This design was run with modified .lib files in place of the original ASAP7 PDK's. Gate delays, capacitances and power were changed (see the excerpt below), so these are not the results of the original ASAP7. The PDK's .lef, .gds and wire RC files are unchanged.

## config.mk

```make
export PLATFORM = asap7
export DESIGN_NAME = mul_gate
export DESIGN_NICKNAME = d
export VERILOG_FILES = /design/src/rtl/mul_gate_pkg.sv /design/src/rtl/mul_gate_fa_cell.sv /design/src/rtl/mul_gate.sv
export SDC_FILE = /design/constraint.sdc
export NUM_CORES = 1
export LEC_CHECK = 0
export ABC_CLOCK_PERIOD_IN_PS = 3660
export BC_NLDM_LIB_FILES = /design/modified/asap7sc7p5t_AO_RVT_FF_nldm_211120.lib /design/modified/asap7sc7p5t_INVBUF_RVT_FF_nldm_220122.lib /design/modified/asap7sc7p5t_OA_RVT_FF_nldm_211120.lib /design/modified/asap7sc7p5t_SIMPLE_RVT_FF_nldm_211120.lib /design/modified/asap7sc7p5t_SEQ_RVT_FF_nldm_220123.lib
export BUFFER_PORTS_ARGS = -buffer_cell BUFx4_ASAP7_75t_R
export CAP_MARGIN = 15
export CORE_ASPECT_RATIO = 1.25
export CORE_MARGIN = 0.5
export CORE_UTILIZATION = 40
export CORNER = BC
export CTS_CLUSTER_SIZE = 12
export DETAILED_ROUTE_END_ITERATION = 12
export SYNTH_ARGS = -nofsm -noshare
export SYNTH_HDL_FRONTEND = slang
export SYNTH_SLANG_ARGS = --single-unit
```

## constraint.sdc

```tcl
# times in ps, capacitances in fF
create_clock -name clk -period 3660 [get_ports clk]
set_input_delay 732 -clock clk [delete_from_list [all_inputs] [get_ports clk]]
set_output_delay 732 -clock clk [all_outputs]
set_load 2 [all_outputs]
```

## src/rtl/mul_gate_pkg.sv

```systemverilog
// Shared constants for the gate-level Q0.N multiplier.
// Build macro MUL_GATE_ROUND_EN selects round-half-up reduction of the Q0.2N product.
package mul_gate_pkg;

    localparam int MUL_GATE_N_DEFAULT = 16;

    typedef enum logic {
        REDUCE_TRUNC = 1'b0,
        REDUCE_ROUND = 1'b1
    } reduce_mode_e;

`ifdef MUL_GATE_ROUND_EN
    localparam reduce_mode_e REDUCE_MODE = REDUCE_ROUND;
`else
    localparam reduce_mode_e REDUCE_MODE = REDUCE_TRUNC;
`endif

    // Q0.N x Q0.N yields Q0.2N: fractional bit count of the full product.
    function automatic int q_prod_bits(input int n);
        return 2 * n;
    endfunction

endpackage

```

## src/rtl/mul_gate_fa_cell.sv

```systemverilog
// Full adder built from AND/XOR/OR gates; tie cin to 0 to use it as a half adder.
module fa_cell (
    input  logic a,
    input  logic b,
    input  logic cin,
    output logic s,
    output logic cout
);

    logic ab_x;

    assign ab_x = a ^ b;
    assign s    = ab_x ^ cin;
    assign cout = (a & b) | (cin & ab_x);

endmodule

```

## src/rtl/mul_gate.sv

```systemverilog
// Unsigned Q0.N x Q0.N array multiplier from AND partial products and fa_cell rows, plus a capture register.
// Defining MUL_GATE_ROUND_EN makes p_hi_q round half up (with clamp) instead of truncating.
module mul_gate
    import mul_gate_pkg::*;
#(
    parameter int N = MUL_GATE_N_DEFAULT
) (
    input  logic                          clk,
    input  logic                          rst,
    input  logic                          in_valid,
    input  logic [N-1:0]                  a,
    input  logic [N-1:0]                  b,
    output logic [q_prod_bits(N)-1:0]     p,
    output logic [q_prod_bits(N)-1:0]     p_q,
    output logic [N-1:0]                  p_hi_q,
    output logic                          out_valid
);

    localparam int PW = q_prod_bits(N);

    logic [N-1:0] pp      [N];
    logic [N-1:0] row_sum [N];
    logic         row_co  [N];

    for (genvar i = 0; i < N; i++) begin : g_pp
        for (genvar j = 0; j < N; j++) begin : g_pp_bit
            assign pp[i][j] = a[j] & b[i];
        end
    end

    assign row_sum[0] = pp[0];
    assign row_co[0]  = 1'b0;

    // Each row adds the previous row's shifted-down sum (carry as new MSB) to the next partial product;
    // the bit falling off the bottom of each row is a finished product bit.
    for (genvar i = 1; i < N; i++) begin : g_row
        logic [N-1:0] x;
        logic [N:0]   c;

        assign x    = {row_co[i-1], row_sum[i-1][N-1:1]};
        assign c[0] = 1'b0;

        for (genvar j = 0; j < N; j++) begin : g_cell
            fa_cell u_fa (
                .a    (x[j]),
                .b    (pp[i][j]),
                .cin  (c[j]),
                .s    (row_sum[i][j]),
                .cout (c[j+1])
            );
        end

        assign row_co[i] = c[N];
    end

    for (genvar i = 0; i < N; i++) begin : g_plo
        assign p[i] = row_sum[i][0];
    end
    assign p[PW-1:N] = {row_co[N-1], row_sum[N-1][N-1:1]};

    logic [N:0]    hi_sum;
    logic [N-1:0]  p_hi_red;
    logic [PW-1:0] p_d;
    logic [N-1:0]  p_hi_d;
    logic          valid_d;
    logic          valid_q;

    // Carry-out of the rounding add cannot happen for Q0.N operands, but saturate regardless.
    always_comb begin
        hi_sum   = {1'b0, p[PW-1:N]} + {{N{1'b0}}, p[N-1]};
        p_hi_red = p[PW-1:N];
        if (REDUCE_MODE == REDUCE_ROUND) begin
            p_hi_red = hi_sum[N] ? {N{1'b1}} : hi_sum[N-1:0];
        end
    end

    always_comb begin
        p_d     = p_q;
        p_hi_d  = p_hi_q;
        valid_d = 1'b0;
        if (in_valid) begin
            p_d     = p;
            p_hi_d  = p_hi_red;
            valid_d = 1'b1;
        end
    end

    always_ff @(posedge clk) begin
        if (rst) begin
            p_q     <= '0;
            p_hi_q  <= '0;
            valid_q <= 1'b0;
        end else begin
            p_q     <= p_d;
            p_hi_q  <= p_hi_d;
            valid_q <= valid_d;
        end
    end

    assign out_valid = valid_q;

endmodule

```

## asap7_excerpts/config.mk

```make
# From asap7/config.mk (excerpt)
# The design's config.mk overrides what is set with ?=.
export DONT_USE_CELLS          = *x1p*_ASAP7* *xp*_ASAP7*
export DONT_USE_CELLS          += SDF* ICG*
export IO_PLACER_H             ?= M4
export IO_PLACER_V             ?= M5
export PLACE_DENSITY ?= 0.60
export MIN_ROUTING_LAYER       ?= M2
export MIN_CLK_ROUTING_LAYER   ?= M4
export MAX_ROUTING_LAYER       ?= M7
```

## asap7_excerpts/tech.lef

```lef
# From asap7/lef/asap7_tech_1x_201209.lef (excerpt)
LAYER M1
  TYPE ROUTING ;
  DIRECTION VERTICAL ;
  PITCH 0.036 ;
  WIDTH 0.018 ;
END M1
LAYER M2
  TYPE ROUTING ;
  DIRECTION HORIZONTAL ;
  WIDTH 0.018 ;
  PITCH 0.045 0.036 ;
END M2
LAYER M3
  TYPE ROUTING ;
  DIRECTION VERTICAL ;
  PITCH 0.036 ;
  WIDTH 0.018 ;
END M3
LAYER M4
  TYPE ROUTING ;
  DIRECTION HORIZONTAL ;
  PITCH 0.048 ;
  WIDTH 0.024 ;
END M4
LAYER M5
  TYPE ROUTING ;
  DIRECTION VERTICAL ;
  PITCH 0.048 ;
  WIDTH 0.024 ;
END M5
LAYER M6
  TYPE ROUTING ;
  DIRECTION HORIZONTAL ;
  PITCH 0.064 ;
  WIDTH 0.032 ;
END M6
LAYER M7
  TYPE ROUTING ;
  DIRECTION VERTICAL ;
  PITCH 0.064 ;
  WIDTH 0.032 ;
  TYPE ROUTING ;
  DIRECTION VERTICAL ;
END M7
# From asap7/lef/asap7sc7p5t_28_R_1x_220121a.lef (excerpt)
SITE asap7sc7p5t
  CLASS CORE ;
  SIZE 0.054 BY 0.270 ;
END asap7sc7p5t
```

## asap7_excerpts/setRC.tcl

```tcl
# From asap7/setRC.tcl (excerpt)
# Resistance in kohm and capacitance in fF, per um of wire. Final timing uses extracted values instead.
set_layer_rc -layer M2 -resistance 4.62311E-02 -capacitance 1.84542E-01
set_layer_rc -layer M3 -resistance 3.63251E-02 -capacitance 1.53955E-01
set_layer_rc -layer M4 -resistance 2.03083E-02 -capacitance 1.89434E-01
set_layer_rc -layer M5 -resistance 1.93005E-02 -capacitance 1.71593E-01
set_layer_rc -layer M6 -resistance 1.18619E-02 -capacitance 1.76146E-01
set_layer_rc -layer M7 -resistance 1.25311E-02 -capacitance 1.47030E-01
set_wire_rc -signal -resistance 3.23151E-02 -capacitance 1.73323E-01
set_wire_rc -clock -resistance 5.13971E-02 -capacitance 1.44549E-01
```

## asap7_excerpts/modified/cells.lib

```liberty
/* modified .lib: these are not the original PDK's values */
/* Excerpt of the modified library that the flow read. It holds, for a selection of cell families,
   the type with the most instances after synthesis (run 1). It also covers part of the worst setup
   path after synthesis (run 1). Some of that path's arcs have their delay table, with only the
   index points near the path's slews and loads. Of an arc's conditions, only those that set its
   delay on the path are kept. Further tables are examples, with their first few index points only.
   Units and nominal conditions, the same in each file, are given once. Everything else is left out.
   */
/* /design/modified/asap7sc7p5t_AO_RVT_FF_nldm_211120.lib (modified) */
library (asap7sc7p5t_AO_RVT_FF_nldm_211120) {
  delay_model : table_lookup;
  capacitive_load_unit (1,ff);
  leakage_power_unit : "1pW";
  time_unit : "1ps";
  voltage_unit : "1V";
  input_threshold_pct_fall : 50;
  input_threshold_pct_rise : 50;
  nom_voltage : 0.77;
  output_threshold_pct_fall : 50;
  output_threshold_pct_rise : 50;
  slew_lower_threshold_pct_fall : 10;
  slew_lower_threshold_pct_rise : 10;
  slew_upper_threshold_pct_fall : 90;
  slew_upper_threshold_pct_rise : 90;
  lu_table_template (delay_template_7x7_x1) {
    variable_1 : input_net_transition;
    variable_2 : total_output_net_capacitance;
  }
  cell (AOI21x1_ASAP7_75t_R) {
    area : 0.11664;
    leakage_power () {
      value : 50.8993;
    }
    pin (Y) {
      direction : output;
      function : "(!A1 * !B) + (!A2 * !B)";
      timing () {
        related_pin : "A1";
        timing_sense : negative_unate;
        timing_type : combinational;
        cell_rise (delay_template_7x7_x1) {
          index_1 ("5, 10, 20");
          index_2 ("0.36, 0.72");
          values ( \
            "6.20687, 7.28454", \
            "7.18468, 8.38273", \
            "8.5225, 9.902" \
          );
        }
      }
    }
    pin (A1) {
      direction : input;
      capacitance : 1.42576;
    }
    pin (A2) {
      direction : input;
      capacitance : 1.25324;
    }
    pin (B) {
      direction : input;
      capacitance : 1.42786;
    }
  }
}
/* /design/modified/asap7sc7p5t_INVBUF_RVT_FF_nldm_220122.lib (modified) */
library (asap7sc7p5t_INVBUF_RVT_FF_nldm_211120) {
  lu_table_template (delay_template_7x7_x1) {
    variable_1 : input_net_transition;
    variable_2 : total_output_net_capacitance;
  }
  power_lut_template (power_template_7x7_x1) {
    variable_1 : input_transition_time;
    variable_2 : total_output_net_capacitance;
  }
  cell (BUFx2_ASAP7_75t_R) {
    area : 0.0729;
    leakage_power () {
      value : 80.0203;
    }
    pin (Y) {
      direction : output;
      function : "A";
      timing () {
        related_pin : "A";
        timing_sense : positive_unate;
        timing_type : combinational;
        cell_rise (delay_template_7x7_x1) {
          index_1 ("5, 10, 20");
          index_2 ("1.44, 2.88");
          values ( \
            "12.3197, 14.54", \
            "13.8, 16.0146", \
            "16.4234, 18.6242" \
          );
        }
      }
    }
    pin (A) {
      direction : input;
      capacitance : 0.623205;
    }
  }
  cell (INVx1_ASAP7_75t_R) {
    area : 0.04374;
    leakage_power () {
      value : 33.2685;
    }
    pin (Y) {
      direction : output;
      function : "!A";
      timing () {
        related_pin : "A";
        timing_sense : negative_unate;
        timing_type : combinational;
        cell_rise (delay_template_7x7_x1) {
          index_1 ("10, 20, 40");
          index_2 ("0.72, 1.44, 2.88, 5.76");
          values ( \
            "4.23236, 5.61434, 8.05645, 12.9202", \
            "5.55926, 7.39494, 10.2876, 15.1539", \
            "7.41286, 9.84717, 13.722, 19.5895" \
          );
        }
      }
      internal_power () {
        related_pin : "A";
        rise_power (power_template_7x7_x1) {
          index_1 ("5, 10");
          index_2 ("0.72, 1.44, 2.88");
          values ( \
            "0.262272, 0.270115, 0.276552", \
            "0.252522, 0.257243, 0.262021" \
          );
        }
      }
    }
    pin (A) {
      direction : input;
      capacitance : 0.738413;
    }
  }
}
/* /design/modified/asap7sc7p5t_OA_RVT_FF_nldm_211120.lib (modified) */
library (asap7sc7p5t_OA_RVT_FF_nldm_211120) {
  lu_table_template (delay_template_7x7_x1) {
    variable_1 : input_net_transition;
    variable_2 : total_output_net_capacitance;
  }
  cell (OA211x2_ASAP7_75t_R) {
    area : 0.11664;
    leakage_power () {
      value : 109.87;
    }
    pin (Y) {
      direction : output;
      function : "(A1 * B * C) + (A2 * B * C)";
      timing () {
        related_pin : "A1";
        timing_sense : positive_unate;
        timing_type : combinational;
        cell_rise (delay_template_7x7_x1) {
          index_1 ("5, 10");
          index_2 ("1.44, 2.88");
          values ( \
            "11.6154, 13.3461", \
            "12.4672, 14.1405" \
          );
        }
      }
    }
    pin (A1) {
      direction : input;
      capacitance : 0.735986;
    }
    pin (A2) {
      direction : input;
      capacitance : 0.77577;
    }
    pin (B) {
      direction : input;
      capacitance : 0.594343;
    }
    pin (C) {
      direction : input;
      capacitance : 0.608275;
    }
  }
}
/* /design/modified/asap7sc7p5t_SIMPLE_RVT_FF_nldm_211120.lib (modified) */
library (asap7sc7p5t_SIMPLE_RVT_FF_nldm_250407) {
  lu_table_template (delay_template_7x7) {
    variable_1 : input_net_transition;
    variable_2 : total_output_net_capacitance;
  }
  power_lut_template (power_template_7x7) {
    variable_1 : input_transition_time;
    variable_2 : total_output_net_capacitance;
  }
  cell (AND2x2_ASAP7_75t_R) {
    area : 0.08748;
    cell_leakage_power : 63.0588;
    leakage_power () {
      value : 63.0588;
    }
    pin (Y) {
      direction : output;
      function : "(A * B)";
      internal_power () {
        related_pin : "B";
        rise_power (power_template_7x7) {
          index_1 ("5, 10");
          index_2 ("1.44, 2.88, 5.76");
          values ( \
            "0.646771, 0.668369, 0.689157", \
            "0.636991, 0.65587, 0.678761" \
          );
        }
      }
    }
    pin (A) {
      direction : input;
      capacitance : 0.712564;
    }
    pin (B) {
      direction : input;
      capacitance : 0.727034;
    }
  }
  cell (AND3x1_ASAP7_75t_R) {
    area : 0.08748;
    pin (Y) {
      direction : output;
      function : "(A * B * C)";
      timing () {
        related_pin : "C";
        timing_sense : positive_unate;
        timing_type : combinational;
        cell_rise (delay_template_7x7) {
          index_1 ("10, 20");
          index_2 ("0.72, 1.44");
          values ( \
            "19.9405, 22.8528", \
            "21.2829, 24.205" \
          );
        }
      }
    }
    pin (A) {
      direction : input;
      capacitance : 0.823186;
    }
    pin (B) {
      direction : input;
      capacitance : 0.771683;
    }
    pin (C) {
      direction : input;
      capacitance : 0.813225;
    }
  }
  cell (AND3x4_ASAP7_75t_R) {
    area : 0.20412;
    pin (Y) {
      direction : output;
      function : "(A * B * C)";
      timing () {
        related_pin : "B";
        timing_sense : positive_unate;
        timing_type : combinational;
        cell_rise (delay_template_7x7) {
          index_1 ("10, 20");
          index_2 ("2.88, 5.76, 11.52");
          values ( \
            "23.9798, 27.2843, 32.7687", \
            "26.3288, 29.6237, 35.1102" \
          );
        }
      }
    }
    pin (A) {
      direction : input;
      capacitance : 1.36743;
    }
    pin (B) {
      direction : input;
      capacitance : 1.31129;
    }
    pin (C) {
      direction : input;
      capacitance : 1.356;
    }
  }
  cell (FAx1_ASAP7_75t_R) {
    area : 0.20412;
    cell_leakage_power : 113.435;
    leakage_power () {
      value : 113.435;
    }
    pin (CON) {
      direction : output;
      function : "(!A * !B) + (!A * !CI) + (!B * !CI)";
      timing () {
        related_pin : "A";
        timing_sense : negative_unate;
        timing_type : combinational;
        when : "(B * !CI)";
        cell_rise (delay_template_7x7) {
          index_1 ("5, 10, 20, 40");
          index_2 ("0.72, 1.44");
          values ( \
            "11.3773, 14.4391", \
            "12.4743, 15.5463", \
            "14.481, 17.5529", \
            "17.5274, 21.0546" \
          );
        }
      }
      internal_power () {
        related_pin : "CI";
        rise_power (power_template_7x7) {
          index_1 ("5, 10");
          index_2 ("0.72, 1.44");
          values ( \
            "0.631452, 0.6358", \
            "0.622159, 0.628979" \
          );
        }
      }
    }
    pin (SN) {
      direction : output;
      function : "(A * B * !CI) + (A * !B * CI) + (!A * B * CI) + (!A * !B * !CI)";
      timing () {
        related_pin : "A";
        timing_sense : positive_unate;
        timing_type : combinational;
        when : "(B * !CI)";
        cell_fall (delay_template_7x7) {
          index_1 ("5, 10, 20, 40");
          index_2 ("1.44, 2.88");
          values ( \
            "29.1254, 43.6481", \
            "30.2285, 44.7728", \
            "32.1724, 46.7667", \
            "35.6163, 50.5076" \
          );
        }
      }
      timing () {
        related_pin : "CI";
        timing_sense : non_unate;
        timing_type : combinational;
        cell_fall (delay_template_7x7) {
          index_1 ("10, 20, 40");
          index_2 ("0.72, 1.44");
          values ( \
            "22.3868, 29.8269", \
            "24.7261, 32.242", \
            "28.9556, 36.9398" \
          );
        }
      }
    }
    pin (A) {
      direction : input;
      capacitance : 2.39064;
    }
    pin (B) {
      direction : input;
      capacitance : 2.62312;
    }
    pin (CI) {
      direction : input;
      capacitance : 1.93201;
    }
  }
  cell (NAND2x1_ASAP7_75t_R) {
    area : 0.08748;
    cell_leakage_power : 67.181;
    leakage_power () {
      value : 67.181;
    }
    pin (Y) {
      direction : output;
      function : "(!A) + (!B)";
      timing () {
        related_pin : "A";
        timing_sense : negative_unate;
        timing_type : combinational;
        cell_rise (delay_template_7x7) {
          index_1 ("5, 10");
          index_2 ("0.72, 1.44");
          values ( \
            "4.73051, 5.95189", \
            "5.73033, 6.959" \
          );
        }
      }
    }
    pin (A) {
      direction : input;
      capacitance : 1.46741;
    }
    pin (B) {
      direction : input;
      capacitance : 1.46955;
    }
  }
  cell (NOR2x2_ASAP7_75t_R) {
    area : 0.1458;
    cell_leakage_power : 76.1511;
    leakage_power () {
      value : 76.1511;
    }
    pin (Y) {
      direction : output;
      function : "(!A * !B)";
      timing () {
        related_pin : "A";
        timing_sense : negative_unate;
        timing_type : combinational;
        cell_rise (delay_template_7x7) {
          index_1 ("5, 10, 20");
          index_2 ("1.44, 2.88, 5.76");
          values ( \
            "6.7614, 8.67032, 12.3977", \
            "7.95118, 9.92653, 13.6766", \
            "9.48754, 11.8504, 16.0122" \
          );
        }
      }
    }
    pin (A) {
      direction : input;
      capacitance : 2.67755;
    }
    pin (B) {
      direction : input;
      capacitance : 2.82776;
    }
  }
  cell (OR2x2_ASAP7_75t_R) {
    area : 0.08748;
    cell_leakage_power : 79.0313;
    leakage_power () {
      value : 79.0313;
    }
    pin (Y) {
      direction : output;
      function : "(A) + (B)";
      timing () {
        related_pin : "A";
        timing_sense : positive_unate;
        timing_type : combinational;
        cell_rise (delay_template_7x7) {
          index_1 ("5, 10, 20");
          index_2 ("1.44, 2.88, 5.76");
          values ( \
            "14.4265, 16.8054, 20.999", \
            "16.0028, 18.3755, 22.5769", \
            "18.9738, 21.3464, 25.5366" \
          );
        }
      }
    }
    pin (A) {
      direction : input;
      capacitance : 0.614307;
    }
    pin (B) {
      direction : input;
      capacitance : 0.612085;
    }
  }
  cell (XNOR2x2_ASAP7_75t_R) {
    area : 0.16038;
    cell_leakage_power : 120.405;
    leakage_power () {
      value : 120.405;
    }
    pin (Y) {
      direction : output;
      function : "(A * B) + (!A * !B)";
      timing () {
        related_pin : "A";
        timing_sense : non_unate;
        timing_type : combinational;
        cell_rise (delay_template_7x7) {
          index_1 ("5, 10");
          index_2 ("1.44, 2.88");
          values ( \
            "12.0265, 13.3416", \
            "12.6966, 14.0148" \
          );
        }
      }
    }
    pin (A) {
      direction : input;
      capacitance : 1.61254;
    }
    pin (B) {
      direction : input;
      capacitance : 1.51137;
    }
  }
}
/* /design/modified/asap7sc7p5t_SEQ_RVT_FF_nldm_220123.lib (modified) */
library (asap7sc7p5t_SEQ_RVT_FF_nldm_220123) {
  lu_table_template (delay_template_7x7) {
    variable_1 : input_net_transition;
    variable_2 : total_output_net_capacitance;
  }
  cell (DFFHQNx1_ASAP7_75t_R) {
    area : 0.2916;
    leakage_power () {
      value : 93.4328;
    }
    pin (QN) {
      direction : output;
      function : "IQN";
      timing () {
        related_pin : "CLK";
        timing_sense : non_unate;
        timing_type : rising_edge;
        cell_rise (delay_template_7x7) {
          index_1 ("5, 10, 20");
          index_2 ("0.72, 1.44");
          values ( \
            "25.6537, 28.1855", \
            "26.8491, 29.3507", \
            "28.7977, 31.331" \
          );
        }
      }
    }
    pin (CLK) {
      direction : input;
      capacitance : 0.553331;
    }
    pin (D) {
      direction : input;
      capacitance : 0.658631;
    }
    ff (IQN,IQNN) {
      clocked_on : "CLK";
      next_state : "!D";
    }
  }
}
```

(results with the modified .lib)
# After elaboration in Yosys (flattened, before gate mapping)
# Cells that the tools add are included.
# classes
add_sub_neg	0
multipliers	0
div	0
n_lt_le_gt_ge	0
n_eq_ne	0
shifts	0
n_mux	1
n_bitwise	1408
reduce_logical	0
# op_table
op	count
AND 1 bit	720
bitwise XOR 1 bit	464
bitwise OR 1 bit	224
2-to-1 mux 1 bit	1
# totals
register_bits	49
latch_bits	0
ramBits	0
rom_bits	0
out_inout_bits	81
wordCells	1412
memories	0

# Depth between registers and ports, before layout
# Gate-level depths: netlist (run 1).
# logic_depth
ltp_word	88
mapped_depth	90
mapped_depth_nobuf	89

# Modules after synthesis
# Synthesis (run 1) repeated with hierarchy kept, for this count alone.
# hier_totals
hier_cells	1203
hier_area_um2	126.146
# modules_own_cells
mod	n_inst	cells_each	area_per_inst_um2	seq_area_each_um2
fa_cell	240	3	0.321	0.000
mul_gate	1	483	49.164	9.623

# Worst setup path before layout (run 1)
# No wires, ideal clock.
# synth_timing
kind	in2out
start	input port a[0]
end	output port p[30]
arrival_time_ps	1970.5
t_required_ps	2928.0
slack_ps	957.5
path_stages	76
n_path_buf	2
path_cell_list	BUFx6f -> AND2x4 -> AND3x1 -> INVx1 -> FAx1 -> AND3x1 -> FAx1 -> INVx1 -> AND3x4 -> FAx1 -> INVx1 -> AND3x4 -> FAx1 -> INVx1 -> AND3x4 -> FAx1 -> INVx1 -> AND3x4 -> (+40 left out) -> INVx1 -> FAx1 -> INVx1 -> FAx1 -> INVx1 -> FAx1 -> INVx1 -> FAx1 -> INVx1 -> FAx1 -> INVx1 -> FAx1 -> INVx1 -> FAx1 -> INVx1 -> FAx1 -> INVx1 -> BUFx2
# synth_via
elab_chain_len	87
elab_cells_between_ends	1107
classes_between	bitwise (1107)
# synth_lines
item	line	rtl
from (decl)	mul_gate.sv:11	input logic [N-1:0] a,
AND 1 bit	mul_gate.sv:27	assign pp[i][j] = a[j] & b[i];
AND 1 bit (2 in series)	mul_gate_fa_cell.sv:14	assign cout = (a & b) | (cin & ab_x);
bitwise OR 1 bit	mul_gate_fa_cell.sv:14	
AND 1 bit / bitwise XOR 1 bit (equally long branches)	mul_gate_fa_cell.sv:14, mul_gate_fa_cell.sv:13	
bitwise OR 1 bit / bitwise XOR 1 bit (equally long branches)	mul_gate_fa_cell.sv:14, mul_gate_fa_cell.sv:12	
AND 1 bit / bitwise XOR 1 bit (equally long branches)	mul_gate_fa_cell.sv:14, mul_gate_fa_cell.sv:13	
bitwise OR 1 bit / bitwise XOR 1 bit (equally long branches)	mul_gate_fa_cell.sv:14, mul_gate_fa_cell.sv:12	
AND 1 bit / bitwise XOR 1 bit (equally long branches)	mul_gate_fa_cell.sv:14, mul_gate_fa_cell.sv:13	
(+70 left out)	--	
bitwise OR 1 bit / bitwise XOR 1 bit (equally long branches)	mul_gate_fa_cell.sv:14, mul_gate_fa_cell.sv:12	
AND 1 bit / bitwise XOR 1 bit (equally long branches)	mul_gate_fa_cell.sv:14, mul_gate_fa_cell.sv:13	
bitwise OR 1 bit / bitwise XOR 1 bit (equally long branches)	mul_gate_fa_cell.sv:14, mul_gate_fa_cell.sv:12	
AND 1 bit / bitwise XOR 1 bit (equally long branches)	mul_gate_fa_cell.sv:14, mul_gate_fa_cell.sv:13	
bitwise OR 1 bit / bitwise XOR 1 bit (equally long branches)	mul_gate_fa_cell.sv:14, mul_gate_fa_cell.sv:12	
AND 1 bit	mul_gate_fa_cell.sv:14	
bitwise OR 1 bit	mul_gate_fa_cell.sv:14	
bitwise XOR 1 bit *	mul_gate_fa_cell.sv:13	assign s = ab_x ^ cin;
to (decl)	mul_gate.sv:13	output logic [q_prod_bits(N)-1:0] p,
# Every way passes the cells marked *; elsewhere a longest branch is shown, timed or not.

# Worst setup path after layout (run 1)
# Ends and elaborated chain as after synthesis.

# Use of the excerpt's cells after synthesis (run 1)
# synth_cells_by_type
cell_type	count	total_area_um2
INVx1	482	21.083
AND2x2	238	20.820
FAx1	222	45.315
BUFx2	102	7.436
NAND2x1	35	3.062
DFFHQNx1	33	9.623
OA211x2	33	3.849
AND3x4	13	2.654
AOI21x1	13	1.516
NOR2x2	12	1.750
XNOR2x2	5	0.802
AND3x1	5	0.437
OR2x2	1	0.087
types not in the excerpt (13)	18	2.245
all cells	1212	120.679

# Cell delays on the worst setup path before layout (run 1)
# No wires, ideal clock.
# synth_path_start
kind	in2out
input_arrival_ps	732.0
# synth_arcs
cell_type	arc	edge_in_out	in_slew_ps	load_fF	cell_delay_ps	out_arrival_ps
BUFx6f	A to Y	rise to rise	0.0	14.46	15.0	747.0
AND2x4	A to Y	rise to rise	17.2	3.43	18.8	765.9
AND3x1	C to Y	rise to rise	10.4	0.74	20.1	785.9
INVx1	A to Y	rise to fall	10.6	2.62	7.0	792.9
FAx1	B to SN	fall to rise	9.6	2.37	37.0	829.9
AND3x1	B to Y	rise to rise	42.6	1.93	30.0	859.9
FAx1	CI to SN	rise to fall	18.7	0.74	24.6	884.5
INVx1	A to Y	fall to rise	16.7	2.74	9.3	893.8
AND3x4	B to Y	rise to rise	12.7	4.52	26.5	920.3
FAx1	CI to SN	rise to fall	14.7	0.74	23.7	944.0
INVx1	A to Y	fall to rise	16.3	2.74	9.2	953.2
AND3x4	B to Y	rise to rise	12.7	4.52	26.5	979.7
(+52 left out)	--	--	--	--	--	--
INVx1	A to Y	rise to fall	20.4	2.39	8.3	1828.4
FAx1	A to CON	fall to rise	10.4	0.74	12.6	1841.1
INVx1	A to Y	rise to fall	20.4	2.39	8.3	1849.4
FAx1	A to CON	fall to rise	10.4	0.74	12.6	1862.0
INVx1	A to Y	rise to fall	20.4	2.39	8.3	1870.4
FAx1	A to CON	fall to rise	10.4	0.74	12.6	1883.0
INVx1	A to Y	rise to fall	20.4	2.39	8.3	1891.3
FAx1	A to CON	fall to rise	10.4	0.74	12.6	1903.9
INVx1	A to Y	rise to fall	20.4	2.39	8.3	1912.3
FAx1	A to SN	fall to fall	10.4	2.21	38.1	1950.3
INVx1	A to Y	fall to rise	30.9	0.62	6.3	1956.6
BUFx2	A to Y	rise to rise	7.4	2.00	13.9	1970.5
# synth_path_end
arrival_time_ps	1970.5
t_required_ps	2928.0
slack_ps	957.5

(results with the modified .lib)
==> flow_summary.json, run 1 <==
{
  "status": "complete, no violations",
  "rr_startpoint": "p_q[15]",
  "dr_wl_m3_um": 872,
  "vias_per_cell": 5.19,
  "path_clk_slew_ps": 16,
  "setup_violations": 0,
  "cap_violations": 0,
  "synth_cell_types": 26,
  "cpLargestDelayFamily": "adder cells",
  "hold_buffers": 0,
  "clock_path_buffers": 2,
  "cts_tree": "done",
  "area_growth_pct": 6.74,
  "initial_core_util_pct": 40.8,
  "syn_nets": 1469,
  "cts_htree_levels": 2,
  "cp_num_buf_inv": 31,
  "wl_um": 1510,
  "ios": 116,
  "ys_ff_latch": 33,
  "cp_slowest_stage_delay_ps": 40,
  "m4_length_um": 73,
  "crit_type": "input pin to output port",
  "arrival_ps": 2070,
  "wl_per_cell_um": 1.10,
  "dr.pass1.iters": 4,
  "die_height_um": 20.4,
  "place_area_um2": 128,
  "overflow": 0,
  "detail-route-antenna-nets": 0,
  "grt_busiest_layer": "M3",
  "globalRoutem3Util_pct": 14.4,
  "drtIter0Drc": 269,
  "worst_slew_margin_rel_pct": 50.5,
  "place_hpwl_um": 1500,
  "worstSetupStartpointType": "input pin",
  "end_kind": "output port",
  "holdPathStages": 2,
  "grt_usage_pct": 6.22,
  "postSynthCellCount": 1212,
  "cp.required_ps": 2928,
  "cts.repair.resized": 0,
  "dieArea_um2": 338,
  "regToRegEndpoint": "p_q[15]",
  "maxSlewViolCount": 0,
  "critical_path.endpoint": "p[30]",
  "clk_latency_ps": 42,
  "cts-root-buf": "BUFx4",
  "drive_above_1_share_pct": 34.9,
  "m4_usage_pct": 1.68,
  "cts_made_buffers": 5,
  "cp_max_fo": 30,
  "regToRegSetupSlack_ps": 3604,
  "fin_skew_ps": 0,
  "yosysSeqAreaShare_pct": 7.97,
  "die_x_um": 16.5,
  "post-route-min-period_ps": 2802,
  "finalHoldViolations": 0,
  "yosys.area.top_type": "FAx1",
  "antenna_cells": 0,
  "syn_avg_cell_area_um2": 0.0996,
  "io_buffers": 115,
  "synth.cells.most_frequent": "482 x INVx1, 238 x AND2x2, 222 x FAx1",
  "synth.top_cell.area_share_pct": 37.5,
  "fmax_ghz": 0.357,
  "synthTopCellsByArea": "FAx1 38%, INVx1 17%, AND2x2 17%",
  "reg2regPathDepth": 2,
  "m2_usage_pct": 11.7,
  "yosysWarningCount": 1,
  "crit_cells": 76,
  "startpoint": "a[0]",
  "slowest_stage": "FAx1",
  "drc": 0,
  "place.gp.congestion": 0.527,
  "stdcell_area_um2": 129,
  "vias": 7098,
  "synthFlopType": "DFFHQNx1",
  "grt_max_degree": 36,
  "rsz0062_at_grt": "false",
  "netlist_area_um2": 121,
  "post-route-period-util_pct": 76.6,
  "tightestPinTransition_ps": 158,
  "m2_length_um": 480,
  "min_path_type": "flop to flop",
  "core_um2": 296,
  "grt_pass1_wl_um": 2950,
  "cts_setup_buffers": 0,
  "async_flop_share_pct": 0,
  "rows": 71,
  "grt_pass1_vias": 7585,
  "yosys.cell_count.top_type": "INVx1",
  "fin_tns_setup_ps": 0,
  "cts_sinks": 33,
  "fin_nets": 1481
}
worst min-delay path by stage:
stage	startpoint	to	slack (ps)
after global placement	p_q[0]	p_q[0]	34
after global routing	p_q[0]	p_q[0]	35
final	p_q[0]	p_q[0]	34
after CTS	p_q[0]	p_q[0]	35
after detailed placement	p_q[0]	p_q[0]	34
after floorplan	p_q[0]	p_q[0]	37
per-layer routing:
layer / vias to the layer above / share of wire, %
M1: 2733 / -
M5: 0 / 5.2
M2: 4132 / 32
M6: 0 / 0
M7: - / 0
M3: 163 / 58
M4: 70 / 4.8
cell type report:
class	instances	area (um2)
multi-input cells	587	81.5
repair buffers	115	11.7
fillers	1758	167
flip-flops and latches	33	9.62
well taps	142	4.14
clock buffers	7	0.700
clock inverters	1	0.0729
inverters	482	21.1
metrics by stage:
step,setup WS [ps],utilization [%],hold WS [ps],cells
final,858,43.5,34.4,1367
after floorplan,957,-,36.6,1212
after detailed placement,863,43.2,34.2,1359
after global routing,803,43.5,35.4,1367
after global placement,882,43.2,34.4,1359
after CTS,863,43.5,34.6,1367
tightest hold or removal path, cell delays in order (launching register included):
cell      delay [ps]
DFFHQNx1          27
INVx1              4
OA211x2           12
cell families (layout without fill, tap and decap cells):
family                     count (synthesis)  in the layout  share of synthesized area (%)
adders and majority gates                223            223                           37.7
AOI/OAI and AO/OA                         52             52                           5.04
buffers and inverters                    592            605                           24.5
DFF                                       33             33                           7.97
and+or+nand+nor                          307            307                           24.1
xor gates and xnor gates                   5              5                          0.664
registers in the layout, indices dropped and copies added, names as in the netlist:
name       count
out_valid      1
p_q           32
layout by cell type, fill, tap and decap left out, drive strengths merged:
| cell | Yosys | routed |
|---|---|---|
| DFFHQN | 33 | 33 |
| NOR2 | 13 | 13 |
| AND3 | 18 | 18 |
| AO22 | 1 | 1 |
| OR3 | 1 | 1 |
| OA211 | 33 | 33 |
| AO221 | 1 | 1 |
| AO32 | 1 | 1 |
| NAND2 | 35 | 35 |
| AND2 | 239 | 239 |
| OR2 | 1 | 1 |
| AOI21 | 13 | 13 |
| BUF | 110 | 122 |
| OAI21 | 2 | 2 |
| INV | 482 | 483 |
| MAJ | 1 | 1 |
| FA | 222 | 222 |
| AO21 | 1 | 1 |
| XNOR2 | 5 | 5 |
Power of run 1 is not shown: default switching activity piles up to over one toggle a cycle in this logic, so the estimate is an artifact.
==> run 2, diff against run 1 <==
--- a/config.mk
+++ b/config.mk
@@ -5,7 +5,7 @@
 export SDC_FILE = /design/constraint.sdc
 export NUM_CORES = 1
 export LEC_CHECK = 0
-export ABC_CLOCK_PERIOD_IN_PS = 3660
+export ABC_CLOCK_PERIOD_IN_PS = 2520
 export BC_NLDM_LIB_FILES = /design/modified/asap7sc7p5t_AO_RVT_FF_nldm_211120.lib /design/modified/asap7sc7p5t_INVBUF_RVT_FF_nldm_220122.lib /design/modified/asap7sc7p5t_OA_RVT_FF_nldm_211120.lib /design/modified/asap7sc7p5t_SIMPLE_RVT_FF_nldm_211120.lib /design/modified/asap7sc7p5t_SEQ_RVT_FF_nldm_220123.lib
 export BUFFER_PORTS_ARGS = -buffer_cell BUFx4_ASAP7_75t_R
 export CAP_MARGIN = 15
==> constraint.sdc (replaced) <==
# times in ps, capacitances in fF
create_clock -name clk -period 2520 [get_ports clk]
set_input_delay 504 -clock clk [delete_from_list [all_inputs] [get_ports clk]]
set_output_delay 504 -clock clk [all_outputs]
set_load 2 [all_outputs]
(results with the modified .lib)
==> run 2 against run 1 <==
Clock skew unchanged. Die area is the same. Flip-flop and latch count stayed put. Worst hold slack gained 0.072 ps. Clock-buffer cell count unchanged. Critical path type unchanged. Via count is 0.66% higher. Global-route usage about the same. Register-to-register slack worse by 1100 ps. Cell area stayed put. Sequential share of layout area did not move.
==> flow_summary.json, run 2 (synthesized netlist as in run 1, its figures left out) <==
{
  "status": "complete, no violations",
  "setup_violations": 0,
  "io_buffers": 115,
  "tightestPinTransition_ps": 168,
  "fin_nets": 1481,
  "reg2regPathDepth": 2,
  "drive_above_1_share_pct": 34.9,
  "post-route-min-period_ps": 2345,
  "drc": 0,
  "cts_setup_buffers": 0,
  "cp.required_ps": 2016,
  "core_um2": 296,
  "regToRegEndpoint": "p_q[15]",
  "worstSetupStartpointType": "input pin",
  "cts.repair.resized": 0,
  "wl_per_cell_um": 1.11,
  "die_height_um": 20.4,
  "initial_core_util_pct": 40.8,
  "cts_htree_levels": 2,
  "antenna_cells": 0,
  "detail-route-antenna-nets": 0,
  "grt_pass1_wl_um": 2960,
  "final_cell_mix": "482 x INVx1, 238 x AND2x2, 222 x FAx1",
  "grt_pass1_vias": 7699,
  "vias_per_cell": 5.23,
  "fin_skew_ps": 0,
  "ios": 116,
  "wl_um": 1510,
  "arrival_ps": 1841,
  "rows": 71,
  "fmax_ghz": 0.426,
  "clock_path_buffers": 2,
  "regMostFlops": "p_q",
  "die_x_um": 16.5,
  "hold_buffers": 0,
  "grt_max_degree": 36,
  "min_path_type": "flop to flop",
  "crit_type": "input pin to output port",
  "maxSlewViolCount": 0,
  "worst_slew_margin_rel_pct": 47.4,
  "cts-root-buf": "BUFx4",
  "cap_violations": 0,
  "rsz0062_at_grt": "false",
  "slowest_stage": "FAx1",
  "m4_length_um": 65,
  "rr_startpoint": "p_q[15]",
  "cts_tree": "done",
  "largest_reg_flops": 32,
  "holdPathEnd": "p_q[0]",
  "vias": 7145,
  "end_kind": "output port",
  "cts_sinks": 33,
  "cp_max_fo": 30,
  "place_hpwl_um": 1510,
  "multi_input_area_um2": 81.5,
  "holdPathStages": 2,
  "area.sequential_um2": 9.62,
  "finalHoldViolations": 0,
  "clk_latency_ps": 41,
  "place.gp.congestion": 0.527,
  "cp_slowest_stage_delay_ps": 39,
  "dr.pass1.iters": 4,
  "area_growth_pct": 6.74,
  "m2_length_um": 488,
  "dieArea_um2": 338,
  "overflow": 0,
  "fillers": 1767,
  "path_clk_slew_ps": 16,
  "dr_wl_m3_um": 879,
  "mostFrequentLayoutCell": "INVx1",
  "fin_tns_setup_ps": 0,
  "grt_usage_pct": 6.23,
  "regToRegSetupSlack_ps": 2464,
  "hp-start": "p_q[0]",
  "drtIter0Drc": 333,
  "post-route-period-util_pct": 93.0,
  "cts_made_buffers": 5
}
[run 2: cell counts in the layout (fill, tap and decap cells not counted)]
Identical to the previous run, type by type.
[run 2: worst max-delay path: cells and delay by family]
family	cells	cell delay [ps]
simple gates	16	425
buf+inv	31	300
fa+ha+maj	29	580
[run 2: area by class of cell]
class                   count  share of cell area (%)
flip-flops and latches     33                    7.47
clock buffers               7                   0.543
well taps                 142                    3.21
repair buffers            115                    9.11
multi-input cells         587                    63.2
inverters                 482                    16.4
clock inverters             1                  0.0566
[run 2: worst max path at each step]
stage | slack [ps] | startpoint | cells past startpoint | end
2_1_floorplan | 273 | a[0] | 76 | p[30]
3_3_place_gp | 198 | a[0] | 76 | p[30]
3_5_place_dp | 180 | a[0] | 76 | p[30]
4_1_cts | 180 | a[0] | 76 | p[30]
5_1_grt | 119 | a[0] | 76 | p[30]
6_report | 175 | a[0] | 76 | p[30]
[run 2: routing by layer]
layer | share of wire, % | global-route usage, % | vias to the layer above
M4 | 4.3 | 1.58 | 70
M3 | 58 | 14.6 | 179
M6 | 0 | 0 | 0
M2 | 32 | 11.6 | 4162
M5 | 5.3 | 2.24 | 0
M7 | 0 | 0 | -
M1 | - | - | 2734
[run 2: through the flow]
| stage | util (%) | hold WS, ps | cells | setup WS (ps) | cell area (um2) |
|---|---|---|---|---|---|
| 6_report | 43.5 | 34.4 | 1367 | 175 | 129 |
| 5_1_grt | 43.5 | 35.3 | 1367 | 119 | 129 |
| 4_1_cts | 43.5 | 34.7 | 1367 | 180 | 129 |
| 3_5_place_dp | 43.2 | 34.4 | 1359 | 180 | 128 |
| 3_3_place_gp | 43.2 | 34.4 | 1359 | 198 | 128 |
| 2_1_floorplan | - | 36.6 | 1212 | 273 | 121 |
Power of run 2 is left out for the same reason.
==> run 3, diff against run 2 <==
--- a/config.mk
+++ b/config.mk
@@ -5,7 +5,7 @@
 export SDC_FILE = /design/constraint.sdc
 export NUM_CORES = 1
 export LEC_CHECK = 0
-export ABC_CLOCK_PERIOD_IN_PS = 2520
+export ABC_CLOCK_PERIOD_IN_PS = 2970
 export BC_NLDM_LIB_FILES = /design/modified/asap7sc7p5t_AO_RVT_FF_nldm_211120.lib /design/modified/asap7sc7p5t_INVBUF_RVT_FF_nldm_220122.lib /design/modified/asap7sc7p5t_OA_RVT_FF_nldm_211120.lib /design/modified/asap7sc7p5t_SIMPLE_RVT_FF_nldm_211120.lib /design/modified/asap7sc7p5t_SEQ_RVT_FF_nldm_220123.lib
 export BUFFER_PORTS_ARGS = -buffer_cell BUFx4_ASAP7_75t_R
 export CAP_MARGIN = 15
==> constraint.sdc (replaced) <==
# times in ps, capacitances in fF
create_clock -name clk -period 2970 [get_ports clk]
set_input_delay 594 -clock clk [delete_from_list [all_inputs] [get_ports clk]]
set_output_delay 594 -clock clk [all_outputs]
set_load 2 [all_outputs]
(results with the modified .lib)
==> run 3 against run 2 <==
Global-route usage hardly changed. Non-clock buffer count stayed put. Critical path depth stayed put. Clock-buffer cell count stayed put. Register-to-register slack better by 450 ps. Wire length is 0.33% lower.
==> flow_summary.json, run 3 (synthesized netlist as in run 1, its figures left out) <==
{
  "vias_per_cell": 5.22,
  "rows": 71,
  "dr.pass1.iters": 4,
  "fin_skew_ps": 0,
  "setup_violations": 0,
  "cts-root-buf": "BUFx4",
  "die_height_um": 20.4,
  "tightestPinTransition_ps": 166,
  "slowest_stage": "FAx1",
  "final_cells": 1367,
  "crit_type": "input pin to output port",
  "initial_core_util_pct": 40.8,
  "dieArea_um2": 338,
  "arrival_ps": 1927,
  "place.gp.congestion": 0.527,
  "clock_path_buffers": 2,
  "final_cell_mix": "482 x INVx1, 238 x AND2x2, 222 x FAx1",
  "area_growth_pct": 6.74,
  "drc": 0,
  "cts_sinks": 33,
  "antenna_cells": 0,
  "finalHoldViolations": 0,
  "fillers": 1754,
  "grt_max_degree": 36,
  "grt_pass1_vias": 7610,
  "fmax_ghz": 0.397,
  "wl_per_cell_um": 1.10,
  "clk_latency_ps": 41,
  "multi_input_area_um2": 81.5,
  "fin_nets": 1481,
  "vias": 7137,
  "mostFrequentLayoutCell": "INVx1",
  "path_clk_slew_ps": 16,
  "drive_above_1_share_pct": 34.9,
  "core_um2": 296,
  "cts_made_buffers": 5,
  "area.sequential_um2": 9.62,
  "regMostFlops": "p_q",
  "drtIter0Drc": 331,
  "cts_tree": "done",
  "min_path_type": "flop to flop",
  "worst_slew_margin_rel_pct": 48.0,
  "overflow": 0,
  "post-route-min-period_ps": 2521,
  "die_x_um": 16.5,
  "rsz0062_at_grt": "false",
  "hold_buffers": 0,
  "cts.repair.resized": 0,
  "cts_htree_levels": 2,
  "wl_um": 1510,
  "grt_usage_pct": 6.19,
  "status": "complete, no violations",
  "fin_hold_ws_ps": 34.6,
  "worstSetupStartpointType": "input pin",
  "dp_cells": 1359,
  "fin_tns_setup_ps": 0,
  "grt_pass1_wl_um": 2940,
  "detail-route-antenna-nets": 0,
  "cp.required_ps": 2376,
  "cts_setup_buffers": 0,
  "cp_slowest_stage_delay_ps": 40,
  "place_hpwl_um": 1500,
  "ios": 116,
  "largest_reg_flops": 32,
  "cap_violations": 0,
  "io_buffers": 115,
  "cp_max_fo": 30,
  "maxSlewViolCount": 0,
  "end_kind": "output port",
  "post-route-period-util_pct": 84.9
}
-- run 3: cell counts in the layout (fill, tap and decap cells not counted) --
Identical to the previous run, type by type.
-- run 3: per-stage QoR --
step	cell area, um2	setup slack, ps	util, %
6_report	129	449	43.5
5_1_grt	129	399	43.5
4_1_cts	129	452	43.5
3_5_place_dp	128	453	43.2
3_3_place_gp	128	468	43.2
2_1_floorplan	121	543	-
-- run 3: critical path: cells and delay by family --
family / cells / cell delay [ps]
adder cells (fa/ha/maj): 29 / 578
buffers and inverters: 31 / 300
AND/OR/NAND/NOR: 16 / 424
-- run 3: path summary, 6_finish.rpt --
| kind | start | to | slack [ps] | cells after the start |
|---|---|---|---|---|
| min | p_q[0] | p_q[0] | 35 | 2 |
| max | a[0] | p[30] | 449 | 76 |
| max reg2reg | p_q[15] | p_q[15] | 2914 | 2 |
| min reg2reg | p_q[0] | p_q[0] | 35 | 2 |
-- run 3: metal layers --
metal	global-route usage, %	routed length (um)
M2	11.5	482
M3	14.6	877
M4	1.64	71
M5	2.13	76
M6	0	0
M7	0	0
-- run 3: final cells by class --
cell class,instances,area share (%)
clock inverters,1,0.0566
well taps,142,3.21
multi-input cells,587,63.2
inverters,482,16.4
flip-flops and latches,33,7.47
repair buffers,115,9.11
clock buffers,7,0.543
Power of run 3 is left out for the same reason.
